## src/rtl/imm_ext_pkg.sv

```systemverilog
// Shared types and default widths for the
// decode-stage immediate extender.
package imm_ext_pkg;

  localparam int IN_W_DEF    = 26;
  localparam int SHORT_W_DEF = 16;
  localparam int DATA_W_DEF  = 32;
  localparam int LANES_DEF   = 4;

  typedef enum logic [1:0] {
    SEXT_SHORT = 2'b00,
    SEXT_LONG  = 2'b01,
    ZEXT_SHORT = 2'b10,
    UPPER      = 2'b11
  } imm_mode_t;

  typedef enum logic [1:0] {
    EMPTY = 2'b00,
    ONE   = 2'b01,
    FULL  = 2'b10
  } state_t;

  function automatic logic widths_ok(
    input int in_w,
    input int short_w,
    input int data_w,
    input int lanes
  );
    return (short_w < in_w) &&
           (in_w <= data_w) &&
           (lanes >= 1);
  endfunction

endpackage

```

## src/rtl/imm_extend_core.sv

```systemverilog
// Combinational extension of one raw
// immediate to DATA_W for a given mode.
module imm_extend_core
  import imm_ext_pkg::*;
#(
  parameter int IN_W    = IN_W_DEF,
  parameter int SHORT_W = SHORT_W_DEF,
  parameter int DATA_W  = DATA_W_DEF
) (
  input  logic [IN_W-1:0]   num_in,
  input  imm_mode_t         mode,
  output logic [DATA_W-1:0] ext
);

  localparam int LO_W = DATA_W - SHORT_W;

  logic [SHORT_W-1:0] short_imm;

  assign short_imm = num_in[SHORT_W-1:0];

  // select one of the four extension forms
  always_comb begin
    ext = '0;
    unique case (mode)
      SEXT_SHORT:
        ext = DATA_W'($signed(short_imm));
      SEXT_LONG:
        ext = DATA_W'($signed(num_in));
      ZEXT_SHORT:
        ext = DATA_W'(short_imm);
      UPPER:
        ext = {short_imm, {LO_W{1'b0}}};
      default:
        ext = '0;
    endcase
  end

endmodule

```

## src/rtl/imm_extend_unit.sv

```systemverilog
// Registered immediate extender with lane
// broadcast and a one-entry skid buffer.
module imm_extend_unit
  import imm_ext_pkg::*;
#(
  parameter int IN_W    = IN_W_DEF,
  parameter int SHORT_W = SHORT_W_DEF,
  parameter int DATA_W  = DATA_W_DEF,
  parameter int LANES   = LANES_DEF
) (
  input  logic                    clk,
  input  logic                    reset,
  input  logic                    in_valid,
  output logic                    in_ready,
  input  logic [IN_W-1:0]         num_in,
  input  logic [1:0]              imm_src,
  input  logic [LANES-1:0]        lane_en,
  output logic                    out_valid,
  input  logic                    out_ready,
  output logic [LANES*DATA_W-1:0] num_out
);

  localparam int BUS_W = LANES * DATA_W;

  if (!widths_ok(IN_W, SHORT_W,
                 DATA_W, LANES)) begin : g_bad
    $fatal(1, "imm_extend_unit: bad widths");
  end

  state_t state;
  state_t state_nxt;

  logic [DATA_W-1:0] ext;
  logic [BUS_W-1:0]  lane_data;
  logic [BUS_W-1:0]  out_q;
  logic [BUS_W-1:0]  skid_q;

  logic accept;
  logic skid_valid;
  logic load_new;
  logic load_skid;
  logic pop_skid;

  imm_extend_core #(
    .IN_W   (IN_W),
    .SHORT_W(SHORT_W),
    .DATA_W (DATA_W)
  ) u_core (
    .num_in(num_in),
    .mode  (imm_mode_t'(imm_src)),
    .ext   (ext)
  );

  // broadcast the extended value, zeroing masked lanes
  always_comb begin
    lane_data = '0;
    for (int i = 0; i < LANES; i++) begin
      lane_data[i*DATA_W +: DATA_W] =
        lane_en[i] ? ext : '0;
    end
  end

  // state register
  always_ff @(posedge clk) begin
    if (reset) begin
      state <= EMPTY;
    end else begin
      state <= state_nxt;
    end
  end

  // next-state logic
  always_comb begin
    state_nxt = state;
    unique case (state)
      EMPTY: begin
        if (accept) state_nxt = ONE;
      end
      ONE: begin
        if (accept && !out_ready)
          state_nxt = FULL;
        else if (!accept && out_ready)
          state_nxt = EMPTY;
      end
      FULL: begin
        if (out_ready) state_nxt = ONE;
      end
      default: state_nxt = EMPTY;
    endcase
  end

  // handshake outputs and register load enables
  always_comb begin
    out_valid  = (state != EMPTY);
    skid_valid = (state == FULL);
    in_ready   = !skid_valid && !reset;
    accept     = in_valid && in_ready;
    load_new   = accept &&
                 ((state == EMPTY) ||
                  ((state == ONE) && out_ready));
    load_skid  = accept &&
                 (state == ONE) && !out_ready;
    pop_skid   = skid_valid && out_ready;
  end

  // output and skid data registers
  always_ff @(posedge clk) begin
    if (reset) begin
      out_q  <= '0;
      skid_q <= '0;
    end else begin
      if (load_new)
        out_q <= lane_data;
      else if (pop_skid)
        out_q <= skid_q;
      if (load_skid)
        skid_q <= lane_data;
    end
  end

  assign num_out = out_q;

endmodule

```

## config.mk

```make
export PLATFORM = asap7
export DESIGN_NAME = imm_extend_unit
export DESIGN_NICKNAME = d
export VERILOG_FILES = /design/src/rtl/imm_ext_pkg.sv /design/src/rtl/imm_extend_core.sv /design/src/rtl/imm_extend_unit.sv
export SDC_FILE = /design/constraint.sdc
export NUM_CORES = 1
export LEC_CHECK = 0
export BUFFER_PORTS_ARGS = -buffer_cell BUFx2_ASAP7_75t_R
export CELL_PAD_IN_SITES_DETAIL_PLACEMENT = 1
export CELL_PAD_IN_SITES_GLOBAL_PLACEMENT = 2
export CORE_UTILIZATION = 38
export CORNER = TC
export CTS_CLUSTER_DIAMETER = 5
export DETAILED_ROUTE_END_ITERATION = 7
export PLACE_DENSITY_LB_ADDON = 0.1
export SETUP_SLACK_MARGIN = 50.0
export SYNTH_ARGS = -nofsm -noshare
export SYNTH_HDL_FRONTEND = slang
export SYNTH_SLANG_ARGS = --single-unit
export TNS_END_PERCENT = 1
```

## constraint.sdc

```tcl
# times in ps, capacitances in fF
create_clock -name clk -period 331 [get_ports clk]
set_clock_uncertainty 5 [all_clocks]
set_input_delay 33.1 -clock clk [delete_from_list [all_inputs] [get_ports clk]]
set_output_delay 33.1 -clock clk [all_outputs]
set_load 0.5 [all_outputs]
```

==> impl_results.md <==
- Status: finished clean
- Vias in the first global route: 11578
- Min-Delay Endpoint: skid_q[82]
- Synthesized cell area: 164 um^2
- Wire length on M3: 2.30 mm
- Reg2reg start: state[1]
- Max-cap viol count: 0
- Adder-cell share of the synthesized area: 0%
- Top post-synthesis cells by area: DFFHQNx1 46%, NAND2x1 12%, AO32x1 12%
- Number of synthesized register bits: 258
- Fmax: 3.28 GHz
- Most frequent cells in the layout: 258 x DFFHQNx1, 222 x BUFx2, 207 x NAND2x1
- Post-DP HPWL: 2.70 mm
- Crit. End Element: register
- Syn Inst Count: 1277
- Slew @ Worst Pin: 143 ps
- Most common cell after layout, fill and taps aside: DFFHQNx1
- Gr usage total: 10.9%
- Rows: 76
- Fraction of layout cells with a size suffix above 1: 27.4%
- Cell taking the most area after synthesis: DFFHQNx1
- WL M2: 1.92 mm
- Sequential fraction of the synthesis area: 45.9%
- Starting DRT DRC Count: 360
- TritonCTS clock tree: built
- Fin nets: 1489
- Fillers: 2754
- TritonCTS Buffers: 41
- FF+latch area: 75.2 um^2
- Clock Sink Count: 258
- Crit path max fanout: 64
- Core area: 426 um^2
- Initial core utilization: 38.5%
- Simple-gate share of the synthesized area: 20.5%
- Gpl congestion: 0.542
- Tcrit/Tclk final: 92.0%
- Die height: 22.8 um
- Tmin final: 304 ps
- Yosys cell types: 27
- Worst Setup Start Kind: register
- CTS H-tree depth: 2
- CTS root buf: BUFx4
- Main combinational cell family by area after synthesis: compound AO/OA/AOI/OAI gates
- Post-route antenna net violation count: 0
- Setup TNS: 0 ps
- Die Width: 22.8 um
- Buffer depth of the longest clock path: 3
- Compound-cell area share of the yosys netlist: 21.6%
- Worst Hold Launch: lane_en[2]
- Worst-path clk slew: 14 ps
- Worst r2r dst: skid_q[1]
- I/O pin total: 166
- Yosys warns: 1
- Area grow syn2layout: 16.3%
- Xor/xnor share of the synthesized area: 0%
- Fin. max-slew vios: 0
- Unrepaired setup endpoints after global routing: true
- WHS Path Cells: 3
- Buffers on Ports: 165
- Post-Place Cells: 1505
- Leak pwr: 184 nW
- Grt total ovfl: 0
- First-pass GRT wire length: 6.93 mm
- Multi-input logic area: 69.8 um^2
- Top sig layer: M5
- Critical Path AT: 388 ps
- WL/cell: 2.91 um
- DRT Wirelength: 4.76 mm
- Syn Nets: 1313
- Flop2flop setup slack: 27 ps
- Min-Delay Path Class: primary input to register
- Latest clock arrival within the worst-skew pair: 101 ps
- CP required: 415 ps
- Largest net degree at the start of global routing: 98
- PD cells: 11800 nW/um^2
- R2R cell count: 7
- Avg Inst Size Synth: 0.128 um^2
- Slew HR: 55.2%
- ANT cells: 0
- Max IR drop VDD: 3.67 mV
- Via Count: 12726
- Hold Fails Final Rpt: 0
- Via/cell ratio: 7.78
- M4 wire len: 421 um
- Pre-antenna DRT Iters: 4
- Die footprint: 518 um^2
- Yosys top cell area share: 45.9%
- Residual DRC: 0
- CP Class: register to register
- Non-Filler Instances: 1636
- Setup-failing EPs final: 0
power breakdown:
part           total [W]  switching (W)  leakage, nW  internal, W
clock network    0.00104       0.000379         15.9     0.000661
registers       0.000995      0.0000215         56.8     0.000973
logic           0.000211       0.000122          112    0.0000889
total            0.00225       0.000523          184      0.00172
cells by family after synthesis:
logic type	count (synthesis)
and+or+nand+nor	378
buffers and inverters	322
AOI/OAI and AO/OA	319
DFF	258
worst max-delay path by stage:
| stage | from | to | slack (ps) | cells past startpoint |
|---|---|---|---|---|
| finish | state[1] | skid_q[1] | 27 | 7 |
| floorplan | state[1] | num_out[64] | 76 | 6 |
| CTS | state[1] | in_ready | 35 | 6 |
| global route | state[1] | in_ready | 25 | 6 |
| global placement | reset | num_out[64] | 38 | 6 |
| detailed placement | reset | num_out[64] | 37 | 6 |
repair_timing:
item | 4_1_cts | 5_1_grt
resized for setup | 10 | 12
hold buffers | 48 | 0
pin swaps | 0 | 2
setup buffers | 5 | 1
hold endpoints to repair | 137 | 0
gates cloned | 2 | 1
endpoints found under the setup margin | 51 | 134
flip-flops by register name, summed over array words and instances, names as in the netlist:
| register | cells |
|---|---|
| state | 2 |
| skid_q | 128 |
| num_out | 128 |
critical path: stages (launching register included):
cell and delay [ps]:
DFFHQNx1 53, BUFx3 24, BUFx3 22, NAND2x1 12, OR3x1 33, BUFx10 30
AO21x1 39, OA211x2 35
cell type report:
| class | count | area share (%) |
|---|---|---|
| repair buffers | 246 | 10.6 |
| inverters | 209 | 4.84 |
| clock buffers | 69 | 5.97 |
| multi-input cells | 697 | 36.6 |
| well taps | 152 | 2.33 |
| clock inverters | 5 | 0.191 |
| flip-flops and latches | 258 | 39.5 |
metal layers:
layer | vias to the layer above | global-route usage, %
M3 | 708 | 21.9
M6 | 0 | 0
M4 | 149 | 3.32
M1 | 4751 | -
M7 | - | 0
M5 | 0 | 2.08
M2 | 7118 | 25.7
cell usage after synthesis, drive strengths merged:
master,number
DFFHQN,258
NAND2,218
INV,209
AO32,165
BUF,113
AO21,96
AND3,56
NOR2,56
AO33,27
AND2,22
AND4,22
AO22,16
OA211,12
OR3,3
OA21,2
AOI21,1
OR2,1
through the flow:
stage                     hold WS (ps)  power (W)  cell area (um^2)  utilization, %  setup slack, ps
after CTS                         1.08    0.00225               190            44.5             35.3
after floorplan                   35.1    0.00116               164               -             76.1
after detailed placement          58.7    0.00122               173            40.7             36.8
after global placement            58.1    0.00122               173            40.7             37.6
final                             7.95    0.00225               191            44.8             26.6
after global routing              1.34    0.00230               191            44.8             25.4
(Power assumes the default switching activity.)
